<file path="src/rtl/pipe_stage_skid_if.sv">
// Valid/ready handshake bundle for one pipeline stage: upstream (in_*) and downstream (out_*) sides.
// The master modport is the environment around the stage. The slave modport is the stage itself.
interface pipe_stage_skid_if #(
    parameter int unsigned WIDTH = 32
);
    logic             in_valid;
    logic             in_ready;
    logic [WIDTH-1:0] in_data;
    logic             out_valid;
    logic             out_ready;
    logic [WIDTH-1:0] out_data;

    modport master (
        output in_valid, in_data, out_ready,
        input  in_ready, out_valid, out_data
    );

    modport slave (
        input  in_valid, in_data, out_ready,
        output in_ready, out_valid, out_data
    );
endinterface

</file>
<file path="src/rtl/pipe_stage_skid.sv">
// Valid/ready pipeline stage with a 2-entry skid buffer, flush, and saturating stall/flush counters.
// in_ready and out_valid decode from the state register only, so no combinational ready path exists.
module pipe_stage_skid #(
    parameter int unsigned       WIDTH       = 32,
    parameter logic [WIDTH-1:0]  RESET_VALUE = '0,
    parameter int unsigned       CNT_WIDTH   = 16
) (
    input  logic                 clk,
    input  logic                 rst_n,
    input  logic                 flush,
    pipe_stage_skid_if.slave     bus,
    output logic [1:0]           occupancy,
    output logic [CNT_WIDTH-1:0] stall_cnt,
    output logic [CNT_WIDTH-1:0] flush_cnt
);
    typedef enum logic [1:0] {
        EMPTY = 2'd0,
        BUSY  = 2'd1,
        FULL  = 2'd2
    } state_e;

    state_e               state_q;
    logic [WIDTH-1:0]     main_q;
    logic [WIDTH-1:0]     skid_q;
    logic [CNT_WIDTH-1:0] stall_cnt_q;
    logic [CNT_WIDTH-1:0] stall_cnt_d;
    logic [CNT_WIDTH-1:0] flush_cnt_q;
    logic [CNT_WIDTH-1:0] flush_cnt_d;
    logic [CNT_WIDTH:0]   flush_sum;

    assign bus.out_valid = (state_q != EMPTY);
    assign bus.in_ready  = (state_q != FULL);
    assign bus.out_data  = main_q;
    assign occupancy     = state_q;
    assign stall_cnt     = stall_cnt_q;
    assign flush_cnt     = flush_cnt_q;

    // One bit of headroom catches the overflow so the add clamps to all-ones.
    assign flush_sum = {1'b0, flush_cnt_q} + (CNT_WIDTH+1)'(occupancy);

    always_comb begin
        stall_cnt_d = stall_cnt_q;
        if (bus.out_valid && !bus.out_ready && !flush && (stall_cnt_q != '1))
            stall_cnt_d = stall_cnt_q + 1'b1;

        flush_cnt_d = flush_cnt_q;
        if (flush)
            flush_cnt_d = flush_sum[CNT_WIDTH] ? '1 : flush_sum[CNT_WIDTH-1:0];
    end

    always_ff @(posedge clk) begin
        if (!rst_n) begin
            state_q     <= EMPTY;
            main_q      <= RESET_VALUE;
            skid_q      <= RESET_VALUE;
            stall_cnt_q <= '0;
            flush_cnt_q <= '0;
        end else begin
            stall_cnt_q <= stall_cnt_d;
            flush_cnt_q <= flush_cnt_d;
            if (flush) begin
                state_q <= EMPTY;
                main_q  <= RESET_VALUE;
                skid_q  <= RESET_VALUE;
            end else begin
                unique case (state_q)
                    EMPTY: begin
                        if (bus.in_valid) begin
                            main_q  <= bus.in_data;
                            state_q <= BUSY;
                        end
                    end
                    BUSY: begin
                        if (bus.in_valid && bus.out_ready) begin
                            main_q <= bus.in_data;
                        end else if (bus.in_valid) begin
                            skid_q  <= bus.in_data;
                            state_q <= FULL;
                        end else if (bus.out_ready) begin
                            state_q <= EMPTY;
                        end
                    end
                    FULL: begin
                        if (bus.out_ready) begin
                            main_q  <= skid_q;
                            state_q <= BUSY;
                        end
                    end
                    default: state_q <= EMPTY;
                endcase
            end
        end
    end
endmodule

</file>
<file path="src/flat_wrapper.sv">
// flat-port wrapper written by rule: the top's interface ports become plain ports
module pipe_stage_skid_flat 
#(
    parameter int unsigned       WIDTH       = 32,
    parameter logic [WIDTH-1:0]  RESET_VALUE = '0,
    parameter int unsigned       CNT_WIDTH   = 16
)
  (clk, rst_n, flush, occupancy, stall_cnt, flush_cnt, bus_in_valid, bus_in_data, bus_out_ready, bus_in_ready, bus_out_valid, bus_out_data);
  pipe_stage_skid_if #(.WIDTH(WIDTH)) bus_i ();
  input  logic clk;
  input  logic rst_n;
  input  logic flush;
  output logic [1:0] occupancy;
  output logic [CNT_WIDTH-1:0] stall_cnt;
  output logic [CNT_WIDTH-1:0] flush_cnt;
  input wire logic [$bits(bus_i.in_valid)-1:0] bus_in_valid;
  input wire logic [$bits(bus_i.in_data)-1:0] bus_in_data;
  input wire logic [$bits(bus_i.out_ready)-1:0] bus_out_ready;
  output wire logic [$bits(bus_i.in_ready)-1:0] bus_in_ready;
  output wire logic [$bits(bus_i.out_valid)-1:0] bus_out_valid;
  output wire logic [$bits(bus_i.out_data)-1:0] bus_out_data;
  assign bus_i.in_valid = bus_in_valid;
  assign bus_i.in_data = bus_in_data;
  assign bus_i.out_ready = bus_out_ready;
  assign bus_in_ready = bus_i.in_ready;
  assign bus_out_valid = bus_i.out_valid;
  assign bus_out_data = bus_i.out_data;
  pipe_stage_skid #(.WIDTH(WIDTH), .RESET_VALUE(RESET_VALUE), .CNT_WIDTH(CNT_WIDTH)) u_core (.clk(clk), .rst_n(rst_n), .flush(flush), .bus(bus_i), .occupancy(occupancy), .stall_cnt(stall_cnt), .flush_cnt(flush_cnt));
endmodule
</file>
<file path="config.mk">
export PLATFORM = ihp-sg13g2
export DESIGN_NAME = pipe_stage_skid_flat
export DESIGN_NICKNAME = d
export VERILOG_FILES = /design/src/rtl/pipe_stage_skid_if.sv /design/src/rtl/pipe_stage_skid.sv /design/src/flat_wrapper.sv
export SDC_FILE = /design/constraint.sdc
export NUM_CORES = 1
export LEC_CHECK = 0
export ABC_AREA = 1
export BUFFER_PORTS_ARGS = -buffer_cell sg13g2_buf_2
export CAP_MARGIN = 20
export CORE_MARGIN = 24
export CORE_UTILIZATION = 55
export DETAILED_ROUTE_END_ITERATION = 12
export PLACE_DENSITY = 0.82
export SLEW_MARGIN = 20
export SYNTH_ARGS = -nofsm -noshare
export SYNTH_HDL_FRONTEND = slang
export SYNTH_SLANG_ARGS = --single-unit
export TNS_END_PERCENT = 50
</file>
<file path="constraint.sdc">
create_clock -name clk -period 1.65 [get_ports clk]
set_input_delay 0.33 -clock clk [delete_from_list [all_inputs] [get_ports clk]]
set_output_delay 0.33 -clock clk [all_outputs]
set_load 0.02 [all_outputs]
</file>
Word-level counts from Yosys, hierarchy flattened
Cells that the tools add are included.
{"block": "totals", "output_inout_bits": 68, "wordCells": 42, "reg_bits": 98}
{"block": "classes", "reduce_logical": 13, "n_mux": 11, "eq_ne": 9, "bitwise_logic": 2, "addsub": 2}
{"op": "$mux W32", "count": 3}
{"op": "$pmux W32 S3", "count": 1}
{"op": "$add A16 B2 Y17", "count": 1}
{"op": "$add A16 B1 Y16 const B", "count": 1}
{"op": "$mux W16", "count": 1}
{"op": "$ne A16 B16 Y1 const B", "count": 1}
{"op": "$mux W2", "count": 5}
{"op": "$ne A2 B2 Y1 const B", "count": 4}
{"op": "$reduce_and A4 Y1", "count": 2}
{"op": "$pmux W2 S3", "count": 1}
{"op": "$logic_and A1 B1 Y1", "count": 4}
{"op": "$ne A3 B3 Y1 const B", "count": 1}
{"op": "$reduce_and A3 Y1", "count": 1}
{"op": "$reduce_bool A3 Y1", "count": 1}
{"op": "$eq A2 B1 Y1 const B", "count": 1}
{"op": "$eq A2 B2 Y1 const B", "count": 1}
{"op": "$logic_not A1 Y1", "count": 2}
{"op": "$logic_not A2 Y1", "count": 1}
{"op": "$ne A2 B1 Y1 const B", "count": 1}
{"op": "$not A1 Y1", "count": 2}
{"op": "$reduce_bool A2 Y1", "count": 1}
{"op": "$reduce_or A2 Y1", "count": 1}

Logic depth before layout (Yosys ltp)
Gate-level depths: netlist of run 1.
{"block": "depth", "depth_word": 4, "mapped_depth": 13, "ltp_nobuf": 11}

Worst setup path before layout of run 1
Ideal clock, no wire load.
{"block": "synth_path", "path_kind": "flip-flop to flip-flop", "from": "register u_core.stall_cnt_q[0] (netlist: u_core.stall_cnt[0])", "to": "register u_core.stall_cnt_q[0] (netlist: u_core.stall_cnt[0])", "setup_ns": 0.130, "required_ns": 1.520, "synth_period_minus_slack_ns": 1.458, "stages_incl_launch_ff": 13, "setup_slack_ns": 0.192, "arrival_time_ns": 1.328, "cell_sequence": "dfrbpq_1 > nand3_1 > nor2b_2 > nand2_1 > nor2_2 > nand3_1 > nor2_1 > nand3_1 > buf_2 > nand2_2 > buf_4 > nor2b_1 > nor3_1"}
{"block": "synth_via", "elab_chain_len": 2, "elab_cells_between_ends": 3, "cone_classes": "add/sub: 1; eq/ne: 1; reduce/logical: 1"}
{"item": "from (decl)", "line": "pipe_stage_skid.sv:25", "rtl": "logic [CNT_WIDTH-1:0] stall_cnt_q;"}
{"item": "from (signal assigned)", "line": "pipe_stage_skid.sv:59", "rtl": "stall_cnt_q <= stall_cnt_d;"}
{"item": "parallel branches: the longest is 2 deep, another holds $add A16 B1 Y16"}
Several ways; the timed one is not identified.
A chain may end at the register's enable or synchronous reset.

Final worst setup path of run 1
{"block": "layout_path", "from": "register u_core.stall_cnt_q[2] (netlist: u_core.stall_cnt[2])", "to": "register u_core.stall_cnt_q[8] (netlist: u_core.stall_cnt[8])"}
The elaborated chain is that of the path after synthesis.

==> flow_metrics.tcl, run 1 <==
set metrics [dict create \
    drv_slew 0 \
    syn_inst 546 \
    viasPerCell 5.21 \
    io_pins 105 \
    yosysSeqAreaShare_pct 55.5 \
    fp.dieW_um 173 \
    cp-start-kind "flop" \
    drive_above_1_share_pct 18.3 \
    clock_sinks 98 \
    rows 32 \
    grt_pass1_vias 4242 \
    place_ws_ps -18.1 \
    grt_first_pass_wirelength_mm 26.7 \
    synth_top_area_cell "dfrbpq_1" \
    hold_path_class "in2reg" \
    gp_congestion 0.551 \
    antenna_cells 0 \
    avgSynthCellArea_um2 15.8 \
    firstDrtPassIters 4 \
    fin_skew_ps 5.43 \
    post-route-cell-area_um2 11000 \
    layout_worst_path_cycle_share_pct 95.2 \
    hold_depth 3 \
    worst_pin_slew_ps 210 \
    whs_ps 207 \
    period_needed_ps 1570 \
    initial_utilization_pct 57.1 \
    fmax_mhz 637 \
    drt-total-wl_mm 17.1 \
    cp_data_required_time_ps 1860 \
    setup_viol 0 \
    p_leak_nw 313 \
    grt_antenna_before_repair 0 \
    fin_tns_setup_ps 0 \
    irDropWorstVdd_mv 6.02 \
    drtAntennaViolNets 0 \
    root_buffer "buf_4" \
    max_cap_violations 0 \
    end_kind "flop" \
    grt.total_usage_pct 7.58 \
    dr_total_vias 4230 \
    synth.area.top_cells "dfrbpq_1 56%, a21oi_1 12%, o21ai_1 6.9%, nor2_1 4.7%, nand2_1 3.5%" \
    core_um2 15200 \
    final_cell_mix "115 x a21oi_1, 108 x buf_2, 98 x tiehi" \
    synth.cell_area_um2 8650 \
    final-seq-area_um2 4800 \
    yosys.area.top_type_share_pct 55.5 \
    violations "max-fanout violations" \
    max_slew_margin_pct 91.6 \
    synth-seq-cells 98 \
    status "complete, but fails checks" \
    layout.nets 837 \
    clkLatencyLatePin_ps 330 \
    multi_input_area_um2 3230 \
    drt_iter0_markers 233 \
    cts_tree "built" \
    setup_slack_ps 79.1 \
    dp_hpwl_mm 13.8 \
    clk_path_buf_depth 2 \
    die_area_um2 30100 \
    finalHoldViolations 0 \
    die_h_um 173 \
    taps 0 \
    cts_max_level 4 \
    dpl_cell_area_um2 10400 \
    crit_arrival_ps 1790 \
    yosysWarningCount 1 \
    cts_hold_buf 0 \
    crit_fanout 6 \
    drc 0 \
    crit_type "reg2reg" \
    syn2layout_area_growth_pct 27.1 \
    cts_buffers 17 \
    nFillCells 733 \
    ys_types 27 \
    final_common_cell "a21oi_1" \
    grt_max_degree 17 \
    avgRoutedWirePerCell_um 21.0 \
    reg2regPathDepth 12 \
    portBuffers 104 \
    clk_pin_slew_ps 40 \
    drv_fanout 1 \
    power_w 0.00490 \
    grt-ovfl-total 0 \
    powerDensity_nw_per_um2 446 \
]
-- registers in the layout, indices dropped and copies added (netlist names) --
| name | cells |
|---|---|
| u_core.bus.out_data | 32 |
| u_core.flush_cnt | 16 |
| u_core.occupancy | 2 |
| u_core.skid_q | 32 |
| u_core.stall_cnt | 16 |
-- per-layer routing --
layer / vias to the layer above / global-route usage [%] / routed length (um)
Metal1: 2313 / - / -
Metal2: 1837 / 19.4 / 9430
Metal3: 76 / 11.7 / 7300
Metal4: 4 / 0 / 347
Metal5: - / 0 / 16
-- report_power, final --
group          internal [W]  switching [W]
Combinational     0.0000900       0.000175
Sequential          0.00327      0.0000180
Clock              0.000757       0.000592
Total               0.00412       0.000785
-- critical path, cell delays in order (launching register included) --
cell	delay, ps
dfrbpq_1	220
nand3_1	140
nor2b_2	110
nand2_2	80
nor2_2	110
nand3_1	140
nor2_1	110
nand3_1	140
buf_2	140
buf_1	90
nand3_1	50
nand2_1	60
nor2_1	60
-- through the flow --
| stage | utilization (%) | instances |
|---|---|---|
| CTS | 72.0 | 803 |
| detailed placement | 68.9 | 771 |
| finish | 72.5 | 812 |
| global route | 72.5 | 812 |
| floorplan | - | 643 |
| global placement | 68.9 | 771 |
-- cells by family after synthesis --
| group | after synthesis | synth area share, % |
|---|---|---|
| buffers and inverters | 92 | 7.09 |
| AND/OR/NAND/NOR | 146 | 13.7 |
| other | 1 | 0.0839 |
| flip-flops | 98 | 55.5 |
| AO/OA/AOI/OAI | 192 | 20.8 |
| XOR/XNOR | 17 | 2.85 |
-- worst paths after layout --
| path | start | end | slack, ps |
|---|---|---|---|
| min reg2reg | u_core.skid_q[29] | u_core.skid_q[29] | 290 |
| max | u_core.stall_cnt[2] | u_core.stall_cnt[8] | 80 |
| min | bus_in_data[26] | u_core.skid_q[26] | 210 |
| max reg2reg | u_core.stall_cnt[2] | u_core.stall_cnt[8] | 80 |
-- layout make-up --
class / instances / area share [%]
repair buffers: 176 / 13.5
tie cells: 98 / 6.47
flip-flops and latches: 98 / 43.7
multi-input cells: 355 / 29.4
clock buffers: 17 / 3.57
inverters: 54 / 2.67
clock inverters: 14 / 0.693
-- synth_stat cells --
library cell  count
a21oi_1         115
dfrbpq_1         98
o21ai_1          66
nor2_1           56
inv_1            54
nand2_1          42
buf_1            33
nand3_1          22
xnor2_1          11
a21oi_2          10
xor2_1            6
nor2b_1           5
nor3_1            5
nand2_2           3
nand2b_1          3
nor2_2            3
buf_2             2
buf_8             2
nand4_1           2
a22oi_1           1
and2_1            1
buf_4             1
nand2b_2          1
nand3b_1          1
nor2b_2           1
nor3_2            1
tiehi             1
-- timing repair --
item | 4_1_cts | 5_1_grt
setup endpoints to repair | 6 | 14
pin swaps | 1 | 4
cloned | 0 | 0
resized for setup | 0 | 6
setup buffers | 1 | 9
Note: power is estimated with default switching activity, not from simulation.
==> inputs of run 2 (changes only) <==
- CELL_PAD_IN_SITES_DETAIL_PLACEMENT: not set -> 0
- CELL_PAD_IN_SITES_GLOBAL_PLACEMENT: not set -> 1
- CORE_UTILIZATION: 55 -> 43
- PLACE_DENSITY: 0.82 -> not set
- PLACE_DENSITY_LB_ADDON: not set -> 0.1
==> flow_metrics.tcl, run 2 (synthesis gave the netlist of run 1 again) <==
set metrics [dict create \
    drt_iter0_markers 193 \
    initial_utilization_pct 44.9 \
    firstDrtPassIters 4 \
    max_slew_margin_pct 84.4 \
    hold_path_class "in2reg" \
    p_sw_w 0.000929 \
    dpl_cell_area_um2 10600 \
    finalHoldViolations 0 \
    die_h_um 190 \
    pwr-share-clk_pct 38.2 \
    layout.nets 832 \
    clock_sinks 98 \
    clk_path_buf_depth 2 \
    max_cap_violations 0 \
    end_kind "flop" \
    crit_top_cell "nand3_1" \
    core_um2 19300 \
    rsz0062_at_grt "false" \
    drt-total-wl_mm 16.8 \
    period_needed_ps 1490 \
    drive_above_1_share_pct 19.7 \
    power_report.internal_total_w 0.00486 \
    swShare_pct 16.1 \
    violations "max-fanout violations" \
    p_leak_nw 548 \
    slowest_delay_ps 230 \
    taps 0 \
    irDropWorstVdd_mv 25.8 \
    layout_worst_path_cycle_share_pct 90.4 \
    viasPerCell 5.09 \
    nFillCells 1077 \
    rows 36 \
    post-route-cell-area_um2 11400 \
    seqPwrFrac_pct 56.9 \
    fmax_mhz 670 \
    syn2layout_area_growth_pct 32.1 \
    p_comb_share_pct 4.9 \
    dr_total_vias 4110 \
    cp_data_required_time_ps 1820 \
    die_area_um2 36000 \
    powerDensity_nw_per_um2 507 \
    cts_buffers 17 \
    status "complete, but fails checks" \
    dp_hpwl_mm 13.4 \
    worst_pin_slew_ps 390 \
    crit_fanout 8 \
    grt-ovfl-total 0 \
    portBuffers 104 \
    io_pins 105 \
    crit_type "reg2reg" \
    crit_arrival_ps 1660 \
    cts_tree "built" \
    root_buffer "buf_8" \
    grt.total_usage_pct 6.36 \
    drtAntennaViolNets 0 \
    drv_fanout 1 \
    avgRoutedWirePerCell_um 20.8 \
    cp-start-kind "flop" \
    grt_first_pass_wirelength_mm 26.3 \
    fp.dieW_um 190 \
    drv_slew 0 \
    grt_antenna_before_repair 0 \
    fin_skew_ps 7.34 \
    drc 0 \
    final_cell_mix "115 x a21oi_1, 113 x buf_2, 98 x dfrbpq_1, 98 x tiehi, 68 x inv_1" \
    clkLatencyLatePin_ps 290 \
    antenna_cells 0 \
    setup_viol 0 \
    path_cells "nand3_1 -> nor2b_2 -> nand2_2 -> nor2_2 -> nand3_1 -> nor2_1 -> nand3_1 -> buf_2 -> buf_1 -> nand3_1 -> a21oi_1" \
    cts_hold_buf 0 \
    cts_max_level 4 \
    fin_tns_setup_ps 0 \
    final_common_cell "a21oi_1" \
    gp_congestion 0.515 \
    grt_pass1_vias 4193 \
    crit_slowest_cell "dfrbpq_1" \
    grt_max_degree 17 \
    clk_pin_slew_ps 30 \
]
## run 2: changes by cell type in the layout (fill, tap and decap cells not counted), sizes merged
cell / previous run / this run
buf: 193 / 188
## run 2: final timing paths
| kind | start | to | slack, ps | cells past startpoint |
|---|---|---|---|---|
| setup reg to reg | u_core.stall_cnt[1] | u_core.stall_cnt[1] | 160 | 11 |
| hold / removal | bus_in_data[23] | u_core.skid_q[23] | 240 | 3 |
| hold reg to reg | u_core.skid_q[11] | u_core.skid_q[11] | 290 | 2 |
| setup / recovery | u_core.stall_cnt[1] | u_core.stall_cnt[1] | 160 | 11 |
## run 2: area by class of cell
type	instances	area, um^2	area share [%]
multi-input cells	355	3230	28.3
clock buffers	17	749	6.56
inverters	54	294	2.57
clock inverters	14	76.2	0.667
tie cells	98	711	6.23
flip-flops and latches	98	4800	42.0
repair buffers	171	1560	13.6
## run 2: power by group through the flow
stage                     clock (W)  combinational [W]  sequential [W]
after floorplan                   0           0.000128         0.00335
after global placement            0           0.000278         0.00332
after detailed placement          0           0.000282         0.00332
after CTS                   0.00227           0.000283         0.00329
after global routing        0.00234           0.000319         0.00330
final                       0.00221           0.000283         0.00329
## run 2: timing repair
action / 4_1_cts / 5_1_grt
endpoints found under the setup margin: 0 / 13
setup buffers: 0 / 1
resized for setup: 0 / 4
## run 2: stage by stage
step / power, W / hold slack [ps] / setup WS (ps) / std cells / util, %
floorplan: 0.00347 / 269 / 192 / 643 / -
global placement: 0.00360 / 279 / 151 / 775 / 54.9
detailed placement: 0.00361 / 282 / 97.0 / 775 / 54.9
CTS: 0.00585 / 222 / 70.3 / 806 / 59.2
global route: 0.00596 / 233 / 16.0 / 807 / 59.3
finish: 0.00579 / 244 / 158 / 807 / 59.3
## run 2: layer usage
| layer | GRT usage, % | routed length (um) | share of wire (%) |
|---|---|---|---|
| Metal2 | 16.3 | 9410 | 56 |
| Metal3 | 9.86 | 7220 | 43 |
| Metal5 | 0 | 0 | 0 |
| Metal4 | 0 | 142 | 0.85 |
## run 2: worst max-delay path: cells and delay by family (launching register included)
kind                   cells  cell delay (ps)
AOI/OAI and AO/OA          1               70
and+or+nand+nor            8              820
buffers and inverters      2              260
DFF                        1              230
==> inputs of run 3 (changes only) <==
- RECOVER_POWER: not set -> 100
==> flow_metrics.tcl, run 3 (synthesis gave the netlist of run 1 again) <==
set metrics [dict create \
    status "complete, but fails checks" \
    violations "max-fanout violations" \
    cp_num_cells 11 \
    crit_fanout 8 \
    fmax_mhz 658 \
    max_cap_violations 0 \
    dp_hpwl_mm 13.4 \
    fin_tns_setup_ps 0 \
    place_ws_ps 97.0 \
    drt-total-wl_mm 16.7 \
    cts_buffers 17 \
    avgRoutedWirePerCell_um 20.7 \
    cp-start-kind "flop" \
    rsz0062_at_grt "false" \
    hold_depth 3 \
    cp_top_family "simple AND/OR/NAND/NOR gates" \
    die_area_um2 36000 \
    end_kind "flop" \
    irDropWorstVdd_mv 25.8 \
    final_cell_mix "128 x buf_1, 120 x a21oi_1, 98 x dfrbpq_1, 98 x tiehi, 68 x inv_1" \
    clk_path_buf_depth 2 \
    crit_arrival_ps 1680 \
    initial_utilization_pct 44.9 \
    viasPerCell 5.10 \
    taps 0 \
    drt_iter0_markers 190 \
    dpl_cell_area_um2 10600 \
    final_common_cell "buf_1" \
    period_needed_ps 1520 \
    cts_max_level 4 \
    layout_worst_path_cycle_share_pct 92.1 \
    root_buffer "buf_8" \
    worstHoldStart "bus_in_data[21]" \
    die_h_um 190 \
    cp_data_required_time_ps 1810 \
    post-route-cell-area_um2 11200 \
    drv_slew 0 \
    syn2layout_area_growth_pct 29.2 \
    portBuffers 104 \
    setup_viol 0 \
    grt-ovfl-total 0 \
    clk_pin_slew_ps 30 \
    slowest_delay_ps 220 \
    gp_congestion 0.515 \
    whs_endpoint "u_core.skid_q[21]" \
    setup_slack_ps 130 \
    grt_pass1_vias 4193 \
    core_um2 19300 \
    dr_total_vias 4112 \
    r2r_slack_ps 130 \
    cts_tree "built" \
    worst_pin_slew_ps 244 \
    grt_antenna_before_repair 0 \
    drive_above_1_share_pct 9.29 \
    regToRegStartpoint "u_core.stall_cnt[2]" \
    layout.nets 832 \
    grt_first_pass_wirelength_mm 26.3 \
    path_cells "nand3_1 -> nor2b_2 -> nand2_2 -> nor2_2 -> nand3_1 -> nor2_1 -> nand3_1 -> nand2_1 -> buf_4 -> nand2_1 -> a21oi_1" \
    reg2reg_to "u_core.stall_cnt[9]" \
    antenna_cells 0 \
    drv_fanout 1 \
    finalHoldViolations 0 \
    reg2regPathDepth 11 \
    fp.dieW_um 190 \
    crit_top_cell "nand3_1" \
    grt.total_usage_pct 6.36 \
    crit_type "reg2reg" \
    io_pins 105 \
    cts_hold_buf 0 \
    fin_skew_ps 6.62 \
    crit_slowest_cell "dfrbpq_1" \
    grt_max_degree 17 \
    max_slew_margin_pct 90.3 \
    hold_path_class "in2reg" \
    firstDrtPassIters 4 \
    drc 0 \
    drtAntennaViolNets 0 \
    rows 36 \
    final_util_pct 58.0 \
    clock_sinks 98 \
    p_leak_nw 551 \
    powerDensity_nw_per_um2 516 \
    clkLatencyLatePin_ps 290 \
    cp.buffers_inverters 1 \
]
run 3: cell types whose count changed in the layout (fill, tap and decap cells not counted):
cell / delta
nand2_1: +1
buf_4: -1
nand2_2: -1
a21oi_2: -5
buf_1: +78
a21oi_1: +5
buf_8: -5
buf_2: -72
run 3: worst max path at each step:
stage | from | endpoint | slack [ps]
finish | u_core.stall_cnt[2] | u_core.stall_cnt[9] | 130
detailed placement | u_core.stall_cnt[1] | u_core.stall_cnt[1] | 100
floorplan | u_core.stall_cnt[0] | u_core.stall_cnt[0] | 190
global placement | u_core.stall_cnt[1] | u_core.stall_cnt[0] | 150
global route | u_core.stall_cnt[2] | u_core.stall_cnt[9] | 10
CTS | u_core.stall_cnt[1] | u_core.stall_cnt[1] | 70
run 3: per-stage QoR:
stage	hold slack [ps]	power (W)	cells
after floorplan	269	0.00347	643
after global placement	279	0.00360	775
after detailed placement	282	0.00361	775
after CTS	222	0.00585	806
after global routing	233	0.00593	807
final	244	0.00576	807
run 3: layer usage:
layer | part of all wire (%) | GRT usage, % | wire length, um | vias to the layer above
Metal4 | 0.64 | 0 | 107 | 0
Metal5 | 0 | 0 | 0 | -
Metal1 | - | - | - | 2304
Metal3 | 43 | 9.86 | 7240 | 29
Metal2 | 56 | 16.3 | 9370 | 1779
run 3: final cells by class:
| class | count | area (um^2) |
|---|---|---|
| clock buffer | 17 | 749 |
| clock inverter | 14 | 76.2 |
| fill | 1109 | 8100 |
| inverter | 54 | 294 |
| multi-input combinational | 355 | 3200 |
| sequential | 98 | 4800 |
| tie | 98 | 711 |
| timing repair buffer | 171 | 1340 |
run 3: repair_timing:
item / in CTS / in global routing
setup buffers: 0 / 1
setup endpoints to repair: 0 / 13
resized for setup: 0 / 4
run 3: tightest hold or removal path, cell delays in order:
cell     delay, ps
buf_2           60
o21ai_1         80
a21oi_1         30
run 3: report_power, final:
group / internal (W) / switching (W)
Clock: 0.00148 / 0.000737
Sequential: 0.00328 / 0.0000163
Combinational: 0.0000854 / 0.000173
Total: 0.00484 / 0.000927
